## src/rtl/dmem_seq_pkg.sv

```systemverilog
// Shared types and constants for the byte-sequenced data-memory arbiter.
package dmem_seq_pkg;

  typedef enum logic [1:0] {
    S_IDLE   = 2'd0,
    S_ACCESS = 2'd1,
    S_FINISH = 2'd2,
    S_DONE   = 2'd3
  } state_t;

  localparam int BEATS  = 4;
  localparam int BEAT_W = 2;
  localparam logic [BEAT_W-1:0] LAST_BEAT = 2'(BEATS - 1);

  localparam logic P_CPU = 1'b0;
  localparam logic P_LDR = 1'b1;

  // Big-endian beat order: beat 0 carries the most significant byte.
  function automatic logic [7:0] be_byte(input logic [31:0] w, input logic [BEAT_W-1:0] k);
    case (k)
      2'd0:    return w[31:24];
      2'd1:    return w[23:16];
      2'd2:    return w[15:8];
      default: return w[7:0];
    endcase
  endfunction

endpackage

```

## src/rtl/dmem_seq_arbiter_rr_arb2.sv

```systemverilog
// Two-requester round-robin arbiter: combinational one-hot grant, registered last winner.
module rr_arb2
  import dmem_seq_pkg::*;
(
  input  logic       clk,
  input  logic       rst,
  input  logic [1:0] req,
  input  logic       upd,
  output logic [1:0] gnt
);

  logic last;

  always_comb begin
    gnt = 2'b00;
    case (req)
      2'b01:   gnt = 2'b01;
      2'b10:   gnt = 2'b10;
      2'b11:   gnt = (last == P_LDR) ? 2'b01 : 2'b10;
      default: gnt = 2'b00;
    endcase
  end

  // Reset to the loader so the CPU wins the first tie.
  always_ff @(posedge clk) begin
    if (!rst) begin
      last <= P_LDR;
    end else if (upd && (|req)) begin
      last <= gnt[1];
    end
  end

endmodule

```

## src/rtl/dmem_seq_arbiter.sv

```systemverilog
// Shares a 256x8 single-port memory between two 32-bit requesters, one word as four
// big-endian byte beats per transaction; 7 cycles per word, all outputs registered.
module dmem_seq_arbiter
  import dmem_seq_pkg::*;
#(
  parameter int MEM_AW = 8,
  parameter int DATA_W = 32
) (
  input  logic              clk,
  input  logic              rst,
  input  logic              req0,
  input  logic              req1,
  input  logic              we0,
  input  logic              we1,
  input  logic [31:0]       addr0,
  input  logic [31:0]       addr1,
  input  logic [DATA_W-1:0] wdata0,
  input  logic [DATA_W-1:0] wdata1,
  output logic              gnt0,
  output logic              gnt1,
  output logic              done0,
  output logic              done1,
  output logic [DATA_W-1:0] rdata,
  output logic [MEM_AW-1:0] mem_addr,
  output logic [7:0]        mem_wdata,
  output logic              mem_we,
  output logic              mem_re,
  input  logic [7:0]        mem_rdata
);

  state_t              state;
  logic [BEAT_W-1:0]   beat;
  logic [BEAT_W-1:0]   beat_nx;
  logic                id_q;
  logic                we_q;
  logic [MEM_AW-1:0]   base_q;
  logic [DATA_W-1:0]   wdata_q;
  logic                re_d;
  logic [BEAT_W-1:0]   idx_d;

  logic [1:0]          arb_gnt;
  logic                we_sel;
  logic [31:0]         addr_sel;
  logic [DATA_W-1:0]   wdata_sel;
  logic [MEM_AW-1:0]   base_sel;
  logic                unused_addr;

  rr_arb2 u_arb (
    .clk (clk),
    .rst (rst),
    .req ({req1, req0}),
    .upd (state == S_IDLE),
    .gnt (arb_gnt)
  );

  assign we_sel    = arb_gnt[1] ? we1    : we0;
  assign addr_sel  = arb_gnt[1] ? addr1  : addr0;
  assign wdata_sel = arb_gnt[1] ? wdata1 : wdata0;
  assign base_sel  = {addr_sel[MEM_AW-1:2], 2'b00};
  assign beat_nx   = beat + 1'b1;

  assign unused_addr = ^{addr0[31:MEM_AW], addr0[1:0], addr1[31:MEM_AW], addr1[1:0],
                         addr_sel[31:MEM_AW], addr_sel[1:0]};

  always_ff @(posedge clk) begin
    if (!rst) begin
      state     <= S_IDLE;
      beat      <= '0;
      id_q      <= P_CPU;
      we_q      <= 1'b0;
      base_q    <= '0;
      wdata_q   <= '0;
      re_d      <= 1'b0;
      idx_d     <= '0;
      gnt0      <= 1'b0;
      gnt1      <= 1'b0;
      done0     <= 1'b0;
      done1     <= 1'b0;
      rdata     <= '0;
      mem_addr  <= '0;
      mem_wdata <= '0;
      mem_we    <= 1'b0;
      mem_re    <= 1'b0;
    end else begin
      gnt0   <= 1'b0;
      gnt1   <= 1'b0;
      done0  <= 1'b0;
      done1  <= 1'b0;
      mem_we <= 1'b0;
      mem_re <= 1'b0;

      // Memory returns a byte one cycle after the strobe; land it the cycle after that.
      re_d  <= mem_re;
      idx_d <= beat;
      if (re_d) begin
        case (idx_d)
          2'd0:    rdata[31:24] <= mem_rdata;
          2'd1:    rdata[23:16] <= mem_rdata;
          2'd2:    rdata[15:8]  <= mem_rdata;
          default: rdata[7:0]   <= mem_rdata;
        endcase
      end

      case (state)
        S_IDLE: begin
          if (|arb_gnt) begin
            id_q      <= arb_gnt[1];
            we_q      <= we_sel;
            base_q    <= base_sel;
            wdata_q   <= wdata_sel;
            gnt0      <= arb_gnt[0];
            gnt1      <= arb_gnt[1];
            beat      <= '0;
            mem_addr  <= base_sel;
            mem_we    <= we_sel;
            mem_re    <= !we_sel;
            mem_wdata <= be_byte(wdata_sel, '0);
            state     <= S_ACCESS;
          end
        end
        S_ACCESS: begin
          if (beat == LAST_BEAT) begin
            state <= S_FINISH;
          end else begin
            beat      <= beat_nx;
            mem_addr  <= base_q + MEM_AW'(beat_nx);
            mem_we    <= we_q;
            mem_re    <= !we_q;
            mem_wdata <= be_byte(wdata_q, beat_nx);
          end
        end
        S_FINISH: begin
          done0 <= (id_q == P_CPU);
          done1 <= (id_q == P_LDR);
          state <= S_DONE;
        end
        default: begin
          state <= S_IDLE;
        end
      endcase
    end
  end

endmodule
```

## config.mk

```make
export PLATFORM = asap7
export DESIGN_NAME = dmem_seq_arbiter
export DESIGN_NICKNAME = d
export VERILOG_FILES = /design/src/rtl/dmem_seq_pkg.sv /design/src/rtl/dmem_seq_arbiter_rr_arb2.sv /design/src/rtl/dmem_seq_arbiter.sv
export SDC_FILE = /design/constraint.sdc
export NUM_CORES = 1
export LEC_CHECK = 0
export ABC_CLOCK_PERIOD_IN_PS = 300
export BUFFER_PORTS_ARGS = -buffer_cell BUFx3_ASAP7_75t_R
export CORE_ASPECT_RATIO = 1.4
export CORE_UTILIZATION = 40
export CORNER = TC
export CTS_CLUSTER_DIAMETER = 30
export DETAILED_ROUTE_END_ITERATION = 16
export GPL_TIMING_DRIVEN = 1
export HOLD_SLACK_MARGIN = 3.0
export PLACE_DENSITY_LB_ADDON = 0.3
export SLEW_MARGIN = 0
export SYNTH_ARGS = -nofsm -noshare
export SYNTH_HDL_FRONTEND = slang
export SYNTH_SLANG_ARGS = --single-unit
```

## constraint.sdc

```tcl
# times in ps, capacitances in fF
create_clock -name clk -period 300 [get_ports clk]
set_input_delay 0 -clock clk [delete_from_list [all_inputs] [get_ports clk]]
set_output_delay 0 -clock clk [all_outputs]
set_load 1 [all_outputs]
```

==> results of run 1 <==
per-stage QoR:
stage / cells / worst slack (ps) / hold WS [ps] / util / total power [W]
6_report: 932 / 33.2 / 2.90 / 0.550 / 0.000896
5_1_grt: 932 / 25.7 / 3.24 / 0.550 / 0.000923
4_1_cts: 932 / 34.0 / 3.71 / 0.550 / 0.000899
3_5_place_dp: 783 / 39.4 / 36.0 / 0.484 / 0.000674
3_3_place_gp: 783 / 39.8 / 36.0 / 0.484 / 0.000672
2_1_floorplan: 560 / 57.9 / 7.69 / - / 0.000617
cell families after synthesis:
family,count (synthesis),synth area share
and+or+nand+nor,191,0.245
DFF,100,0.418
buffers and inverters,123,0.103
AOI/OAI and AO/OA,146,0.234
metal layers:
layer | GRT usage | part of all wire | wire [µm] | up-vias
M1 | - | - | - | 2387
M2 | 0.169 | 0.35 | 575 | 3049
M3 | 0.204 | 0.53 | 867 | 297
M4 | 0.0254 | 0.075 | 122 | 68
M5 | 0.0272 | 0.039 | 64 | 0
M6 | 0 | 0 | 0 | 0
M7 | 0 | 0 | 0 | -
critical path, cell delays in order, from the launching register on:
cell and delay (ps):
DFFHQNx1 58, BUFx3 28, OAI21x1 14, BUFx3 38
AND2x2 35, OR3x1 28, BUFx2 19, OA211x2 34
state kept, by name (all words and copies together) (netlist names), 2 cells and up:
register	count
rdata	32
wdata_q	32
mem_addr	8
mem_wdata	8
base_q	6
idx_d	2
state	2
cells in the final DEF (no fill, tap or decap):
master	Yosys	layout
AND2x2	54	54
AND2x4	5	5
AND3x1	8	8
AO21x1	25	25
AO22x1	1	1
AO32x1	16	16
AOI211x1	1	1
AOI21x1	1	1
BUFx2	33	134
BUFx3	4	151
BUFx4	0	9
BUFx4f	4	1
BUFx6f	3	2
DFFHQNx1	100	100
INVx1	78	78
INVx3	0	3
INVx4	1	1
INVx6	0	2
NAND2x1	76	76
NAND2x2	1	1
NOR2x1	3	3
OA211x2	95	95
OA21x2	4	4
OAI21x1	3	3
OR2x2	7	7
OR3x1	37	37
area by class of cell:
class	instances	area share
flip-flops and latches	100	0.310
repair buffers	287	0.247
clock buffers	10	0.0110
multi-input cells	337	0.355
clock inverters	5	0.00480
well taps	114	0.0353
inverters	79	0.0372
report_power, final:
part | leakage, nW | internal, W | switching, W | total, W
registers | 22.4 | 0.000434 | 0.0000173 | 0.000451
clock network | 1.75 | 0.0000695 | 0.000135 | 0.000205
logic | 64.7 | 0.000141 | 0.0000989 | 0.000240
total | 88.8 | 0.000644 | 0.000251 | 0.000896
synthesized netlist by cell type (all sizes together):
library cell | number | share of area
AOI211 | 1 | 0.0025
AO22 | 1 | 0.0019
AO21 | 25 | 0.031
AND3 | 8 | 0.010
AND2 | 59 | 0.078
OR2 | 7 | 0.0088
NOR2 | 3 | 0.0038
OA211 | 95 | 0.16
DFFHQN | 100 | 0.42
AO32 | 16 | 0.027
NAND2 | 77 | 0.097
INV | 79 | 0.050
AOI21 | 1 | 0.0017
OR3 | 37 | 0.046
OAI21 | 3 | 0.0050
BUF | 44 | 0.053
OA21 | 4 | 0.0059
worst paths after layout:
check / start / endpoint / slack [ps] / depth (start not counted)
worst max-delay path: u_arb.last / wdata_q[25] / 33 / 7
worst min-delay path: rst / mem_re / 3 / 3
worst max register to register: u_arb.last / wdata_q[25] / 33 / 7
worst min register to register: id_q / done0 / 54 / 1
repair_timing:
item                                   4_1_cts  5_1_grt
hold buffers                               134        0
endpoints found under the hold margin       90        0
gates resized for setup                      0        0
==> summary.md, run 1 <==
| Metric | Value |
|---|---|
| Portion of the post-synthesis area used by sequential elements | 0.418 |
| Wire length per cell after detailed routing | around 1.7 µm |
| Detailed-placement wirelength estimate | 1.16 mm |
| Cell area after synthesis | 69.7 µm² |
| Post-Synthesis Net Count | 702 |
| ANT nets after route | 0 |
| Via Count | about 5800 |
| Worst Path Max Fanout | 26 |
| Setup repair after global routing missed its margin | no |
| Standard-cell row count | 57 |
| Final setup violating endpoints | 0 |
| Power density normalized to cell area | about 9500 nW/µm² |
| Height of the die | 17.6 µm |
| Classification of the worst setup path | reg -> reg |
| Result of the run | finished clean |
| Longest Clk Path Bufs | 2 |
| Horizontal die dimension | 13.2 µm |
| Area after detailed placement | 82.9 µm² |
| Relative max-transition margin | 0.545 |
| Setup total negative slack | 0 ps |
| Core Region | 171 µm² |
| Root Driver | BUFx4 |
| Clock insertion delay at the later pin of the skew report | 67 ps |
| IO Count | 196 |
| Initial cell density of the core | 0.407 |
| Number of max-slew violations in the final report | 0 |
| Net count reported at finish | 956 |
| Post-CTS setup buffer count | 0 |
| Number of buffers inserted during clock tree synthesis | 9 |
| Post-CTS clock slew at the launch and capture registers of the worst setup and hold paths | 32 ps |
| Number of maximum-capacitance constraint violations | 0 |
| Synthesized instance count | 560 |
| Area Overhead vs Synth | 35.0% |
| Average footprint of a synthesized cell | 0.124 µm² |
| Slew at the pin with the worst max-slew slack | 146 ps |
| Reg area | slightly below 30 µm² |
| FMAX | 3.75 GHz |
| Portion of the clock cycle consumed by the worst path in the final layout | 0.889 |
| DRC marker count from the first detailed-route iteration | 96 |
| Vias per cell | 6.22 |
| Via count of the first global-routing pass | 5875 |
| Leakage power total | 88.8 nW |
| H-Tree Level Count | 3 |
| Routed WL | between 1.5 and 2 mm |
| Flip-flop and latch count after synthesis | 100 |
| Count of antenna diodes in the layout | 0 |
| Capturing element type of the critical path | flop |
| Die Footprint | 232 µm² |
| Number of clock sinks seen by CTS | 100 |
| Port-buffer cells | 143 |
| GRT Residual Overflow | 0 |
| Count of warnings emitted by yosys | 1 |
| Final instance area | between 90 and 100 µm² |
| Arrival time of data at the critical path endpoint | 329 ps |
| GR Util All Layers | 0.0881 |
| DRT Pass-1 Iters | 4 |
| Startpoint type of the worst setup path | flop |
| Total area of multi-input combinational cells | ~33 µm² |
| Number of remaining DRC errors | 0 |
| Peak supply drop | 4.51 mV |
| Wire length of the first global-routing pass | ~2.7 mm |
| Hold violation count in the final report | 0 |
| Clock skew | 5.45 ps |
| Clock tree from TritonCTS | done |
| Total of fill cells in the finished design | 884 |
| Pin count of the biggest net entering global routing | 66 |
| Class of the tightest hold or removal check | in -> reg |
| Proportion of layout cells with a drive suffix above 1 | 0.573 |
| Final GP Congestion | 0.521 |
| Count of distinct cell types in the synthesized netlist | 23 |
| Required time at the worst-slack endpoint | 362 ps |
| Post-layout min period | approximately 270 ps |
(Power assumes the default switching activity.)
==> run 2, diff against run 1 <==
- CORE_MARGIN: not set -> 2
==> run 2 against run 1 <==
  * Power rose by 5.9%
  * Maximum frequency decreased by 6.9%
  * Clock-buffer cell count grew 1
  * Clock skew grew 0.11 ps
  * Largest power group unchanged
==> summary.md, run 2 (synthesis results as in run 1) <==
| Metric | Value |
|---|---|
| Result of the run | finished clean |
| Initial cell density of the core | 0.409 |
| Worst Path Max Fanout | 17 |
| FMAX | 3.49 GHz |
| Number of remaining DRC errors | 0 |
| Port-buffer cells | 143 |
| Class of the tightest hold or removal check | in -> reg |
| Final setup violating endpoints | 0 |
| HP Start | rst |
| Hold Path Stages | 4 |
| Root Driver | BUFx4 |
| Clock tree from TritonCTS | done |
| Horizontal die dimension | between 15 and 20 µm |
| Capturing element type of the critical path | flop |
| Core Region | 170 µm² |
| ANT nets after route | 0 |
| Setup repair after global routing missed its margin | no |
| Area after detailed placement | 82.7 µm² |
| Register-to-Register Path Depth | 5 |
| Classification of the worst setup path | reg -> reg |
| Portion of the clock cycle consumed by the worst path in the final layout | 0.955 |
| Slew at the pin with the worst max-slew slack | 136 ps |
| Routed WL | 1.88 mm |
| Via Count | 5940 |
| Worst r2r dst | wdata_q[27] |
| DRC marker count from the first detailed-route iteration | 118 |
| Area Overhead vs Synth | 37.5% |
| Vias per cell | ~6.3 |
| Clock skew | 5.56 ps |
| Commonest non-fill, non-tap cell in the layout | BUFx3 |
| Final GP Congestion | slightly above 0.5 |
| Proportion of layout cells with a drive suffix above 1 | 0.577 |
| Wire length of the first global-routing pass | 2.90 mm |
| Reg2reg start | u_arb.last |
| R2r setup slk | ~13 ps |
| Post-CTS clock slew at the launch and capture registers of the worst setup and hold paths | approximately 33 ps |
| Peak supply drop | between 6 and 7 mV |
| Clock insertion delay at the later pin of the skew report | 69 ps |
| Die Footprint | 297 µm² |
| Post-layout min period | 287 ps |
| DRT Pass-1 Iters | 3 |
| GR Util All Layers | 0.0745 |
| Slowest cell on the critical path | DFFHQNx1 |
| Number of buffers inserted during clock tree synthesis | 9 |
| IO Count | ~200 |
| Via count of the first global-routing pass | 5881 |
| Power density normalized to cell area | 9900 nW/µm² |
| H-Tree Level Count | 3 |
| GRT Residual Overflow | 0 |
| Critical path's largest stage delay | 91 ps |
| Number of max-slew violations in the final report | 0 |
| Sum of M4 wire segment lengths after detailed routing | between 200 and 250 µm |
| Startpoint type of the worst setup path | flop |
| Worst min-delay path endpoint | gnt1 |
| Arrival time of data at the critical path endpoint | 353 ps |
| Post-CTS setup buffer count | 0 |
| Required time at the worst-slack endpoint | 366 ps |
| Total M3 wirelength after detailed routing | 960 µm |
| Count of antenna diodes in the layout | 0 |
| Largest registers | rdata x32, wdata_q x32 |
| Wire length per cell after detailed routing | around 2 µm |
| Net count reported at finish | 963 |
| Cell breakdown of the critical path | OA21x2 > AND2x2 > OR3x1 > BUFx2 > OA211x2 |
| Final instance area | 95.8 µm² |
| Standard-cell row count | 57 |
| Number of maximum-capacitance constraint violations | 0 |
| Number of clock sinks seen by CTS | 100 |
| Height of the die | 19.6 µm |
| Detailed-placement wirelength estimate | 1.30 mm |
| Relative max-transition margin | 0.574 |
| Hold violation count in the final report | 0 |
| Setup total negative slack | 0 ps |
| M2 wire length | 626 µm |
| Pin count of the biggest net entering global routing | 73 |
| Commonest cells after routing, fill and taps aside | 147 x BUFx3, 144 x BUFx2, 100 x DFFHQNx1 |
| Longest Clk Path Bufs | 2 |
| Leakage power total | approximately 90 nW |
[run 2: cell types whose count changed in the layout (fill, tap and decap cells not counted), sizes merged]
cell / delta
BUF: +7
CKINVDC: +3
INV: -3
OA21: +1
[run 2: final cells by class]
cell class / count / area, µm²
clock inverter: 5 / 1.21
clock buffer: 11 / 1.43
multi-input combinational: 338 / 33.5
inverter: 79 / 3.50
fill: 875 / 74.5
timing repair buffer: 293 / 23.7
tap: 114 / 3.32
sequential: 100 / 29.2
[run 2: metal layers]
layer | GRT usage | part of all wire | vias to the layer above
M7 | 0.00170 | 0.0021 | -
M6 | 0 | 0 | 2
M5 | 0.0225 | 0.042 | 2
M4 | 0.0323 | 0.11 | 78
M3 | 0.163 | 0.51 | 362
M2 | 0.141 | 0.33 | 3092
M1 | - | - | 2404
[run 2: power by group]
group / switching [W] / leakage, nW / internal [W]
Sequential: 0.0000184 / 22.4 / 0.000434
Combinational: 0.000101 / 65.1 / 0.000143
Clock: 0.000149 / 2.60 / 0.000104
Total: 0.000269 / 90.1 / 0.000680
[run 2: critical path, delay by kind of cell, from the launching register on]
kind / cells / cell delay (ps)
DFF: 1 / 91
AOI/OAI and AO/OA: 2 / 99
and+or+nand+nor: 2 / 67
buffers and inverters: 1 / 20
[run 2: worst max-delay path by stage]
stage                          start  slack (ps)           end  cells after the start
after floorplan             state[1]          58   wdata_q[10]                      6
after global placement      state[1]          24  mem_wdata[6]                      5
after detailed placement    state[1]          22  mem_wdata[5]                      5
after CTS                 u_arb.last           4   wdata_q[26]                      5
after global routing        state[1]           7    wdata_q[4]                      6
final                     u_arb.last          13   wdata_q[27]                      5
[run 2: what timing repair did]
item,in CTS,in global routing
endpoints found under the setup margin,0,17
gates resized for setup,0,0
hold buffers,142,1
endpoints found under the hold margin,91,1
[run 2: stage by stage]
stage | setup slack [ps] | utilization | hold WS, ps | power, W | instances
6_report | 13.4 | 0.562 | 1.76 | 0.000949 | 940
5_1_grt | 6.95 | 0.562 | 4.07 | 0.000977 | 940
4_1_cts | 3.84 | 0.561 | 3.11 | 0.000949 | 938
3_5_place_dp | 22.1 | 0.485 | 30.8 | 0.000675 | 780
3_3_place_gp | 23.9 | 0.485 | 30.0 | 0.000672 | 780
2_1_floorplan | 57.9 | - | 7.69 | 0.000617 | 560
==> run 3, diff against run 2 <==
- ABC_CLOCK_PERIOD_IN_PS: 300 -> 370
- clock period: 300 -> 370 ps (I/O delays scaled with it)
==> run 3 against run 2 <==
  * Wire length fell by 3.2%
  * Die area is the same
  * Sequential share of layout area rose by 0.45 points
  * Critical endpoint is now wdata_q[25]
  * Largest cell class unchanged
==> summary.md, run 3 (synthesis results as in run 1) <==
| Metric | Value |
|---|---|
| Via count of the first global-routing pass | 5656 |
| Capturing element type of the critical path | flop |
| Root Driver | BUFx4 |
| Wire length per cell after detailed routing | 1.95 µm |
| Setup total negative slack | 0 ps |
| Post-CTS setup buffer count | 0 |
| Initial cell density of the core | 0.409 |
| Area Overhead vs Synth | 35.5% |
| GRT Residual Overflow | 0 |
| Power density normalized to cell area | 7820 nW/µm² |
| Net count reported at finish | roughly 960 |
| Commonest non-fill, non-tap cell in the layout | BUFx3 |
| Proportion of layout cells with a drive suffix above 1 | 0.574 |
| Startpoint type of the worst setup path | flop |
| Number of clock sinks seen by CTS | 100 |
| Peak supply drop | 3.61 mV |
| Horizontal die dimension | roughly 15 µm |
| Result of the run | finished clean |
| Post-CTS clock slew at the launch and capture registers of the worst setup and hold paths | 30 ps |
| Clock insertion delay at the later pin of the skew report | roughly 67 ps |
| R2r setup slk | 70 ps |
| Reg2reg start | state[1] |
| Number of maximum-capacitance constraint violations | 0 |
| Portion of the clock cycle consumed by the worst path in the final layout | 0.812 |
| Detailed-placement wirelength estimate | about 1.3 mm |
| Fin util | 0.554 |
| Clock tree from TritonCTS | done |
| Vias per cell | approximately 6.3 |
| Longest Clk Path Bufs | 2 |
| Die Footprint | 297 µm² |
| GR Util All Layers | 0.0729 |
| Leakage power total | 88.7 nW |
| Setup repair after global routing missed its margin | no |
| H-Tree Level Count | 3 |
| Final setup violating endpoints | 0 |
| Register-to-Register Path Depth | 6 |
| Classification of the worst setup path | reg -> reg |
| Required time at the worst-slack endpoint | 433 ps |
| Standard-cell row count | 57 |
| Class of the tightest hold or removal check | in -> reg |
| Number of remaining DRC errors | 0 |
| Number of max-slew violations in the final report | 0 |
| Count of hold buffers inserted by post-cts repair | 134 |
| Wire length of the first global-routing pass | 2.85 mm |
| Commonest cells after routing, fill and taps aside | 149 x BUFx3, 138 x BUFx2, 100 x DFFHQNx1 |
| Pin count of the biggest net entering global routing | 45 |
| Final instance area | 94.4 µm² |
| Number of buffers inserted during clock tree synthesis | 9 |
| Post-layout min period | 300 ps |
| Clock skew | roughly 5.5 ps |
| DRT Pass-1 Iters | 4 |
| Port-buffer cells | 143 |
| Slew at the pin with the worst max-slew slack | 137 ps |
| Area after detailed placement | around 83 µm² |
| DRC marker count from the first detailed-route iteration | 129 |
| Worst-case hold slack | 5.49 ps |
| Hold Path Stages | 4 |
| ANT nets after route | 0 |
| FMAX | 3.33 GHz |
| Height of the die | between 15 and 20 µm |
| Worst r2r dst | wdata_q[25] |
| Relative max-transition margin | 0.573 |
| Count of antenna diodes in the layout | 0 |
| Arrival time of data at the critical path endpoint | around 360 ps |
| IO Count | between 150 and 200 |
| Core Region | roughly 170 µm² |
| Via Count | 5849 |
| HP Start | wdata1[27] |
| Routed WL | 1.82 mm |
| Largest registers | rdata x32, wdata_q x32 |
| Resize count post-CTS | 0 |
| Worst Path Max Fanout | 33 |
| Hold violation count in the final report | 0 |
| Final GP Congestion | 0.522 |
| Worst min-delay path endpoint | wdata_q[27] |
## run 3: cell count changes in the layout (fill, tap and decap cells not counted), moves of 2 or more
cell	delta
BUFx6f	-2
INVx3	+2
BUFx3	+2
BUFx2	-6
## run 3: final cells by class
cell class | count | area, µm²
fill | 886 | 75.9
multi-input combinational | 337 | 33.4
inverter | 79 | 3.50
timing repair buffer | 288 | 23.2
sequential | 100 | 29.2
clock buffer | 11 | 1.24
clock inverter | 4 | 0.583
tap | 114 | 3.32
## run 3: per-layer routing
metal / vias up / wire, µm / global-route usage
M7: - / 0 / 0
M6: 0 / 0 / 0
M1: 2389 / - / -
M2: 3092 / 639 / 0.142
M5: 0 / 76 / 0.0227
M4: 71 / 179 / 0.0320
M3: 297 / 921 / 0.156
## run 3: how the worst max path moves through the flow
| stage | from | to | slack, ps | cells after the start |
|---|---|---|---|---|
| detailed placement | state[1] | wdata_q[0] | 98 | 5 |
| CTS | state[1] | wdata_q[7] | 80 | 6 |
| floorplan | state[1] | wdata_q[10] | 128 | 6 |
| finish | state[1] | wdata_q[25] | 70 | 6 |
| global route | state[1] | wdata_q[0] | 67 | 6 |
| global placement | state[1] | wdata_q[0] | 99 | 5 |
## run 3: report_power, final
| group | internal [W] | switching [W] | total, W | leakage, nW |
|---|---|---|---|---|
| registers | 0.000352 | 0.0000138 | 0.000366 | 22.4 |
| logic | 0.000115 | 0.0000816 | 0.000196 | 64.4 |
| clock network | 0.0000666 | 0.000110 | 0.000177 | 1.97 |
| total | 0.000533 | 0.000206 | 0.000739 | 88.7 |
## run 3: critical path: stages (launching register included)
cell      delay, ps
DFFHQNx1         86
AND2x4           36
OAI21x1          17
BUFx3            46
OR3x1            45
BUFx2            20
OA211x2          34
## run 3: per-stage QoR
step	total power [W]	instances	setup WS, ps
6_report	0.000739	933	69.7
3_5_place_dp	0.000547	780	98.0
5_1_grt	0.000762	933	67.1
4_1_cts	0.000740	929	79.5
3_3_place_gp	0.000545	780	99.3
2_1_floorplan	0.000500	560	128
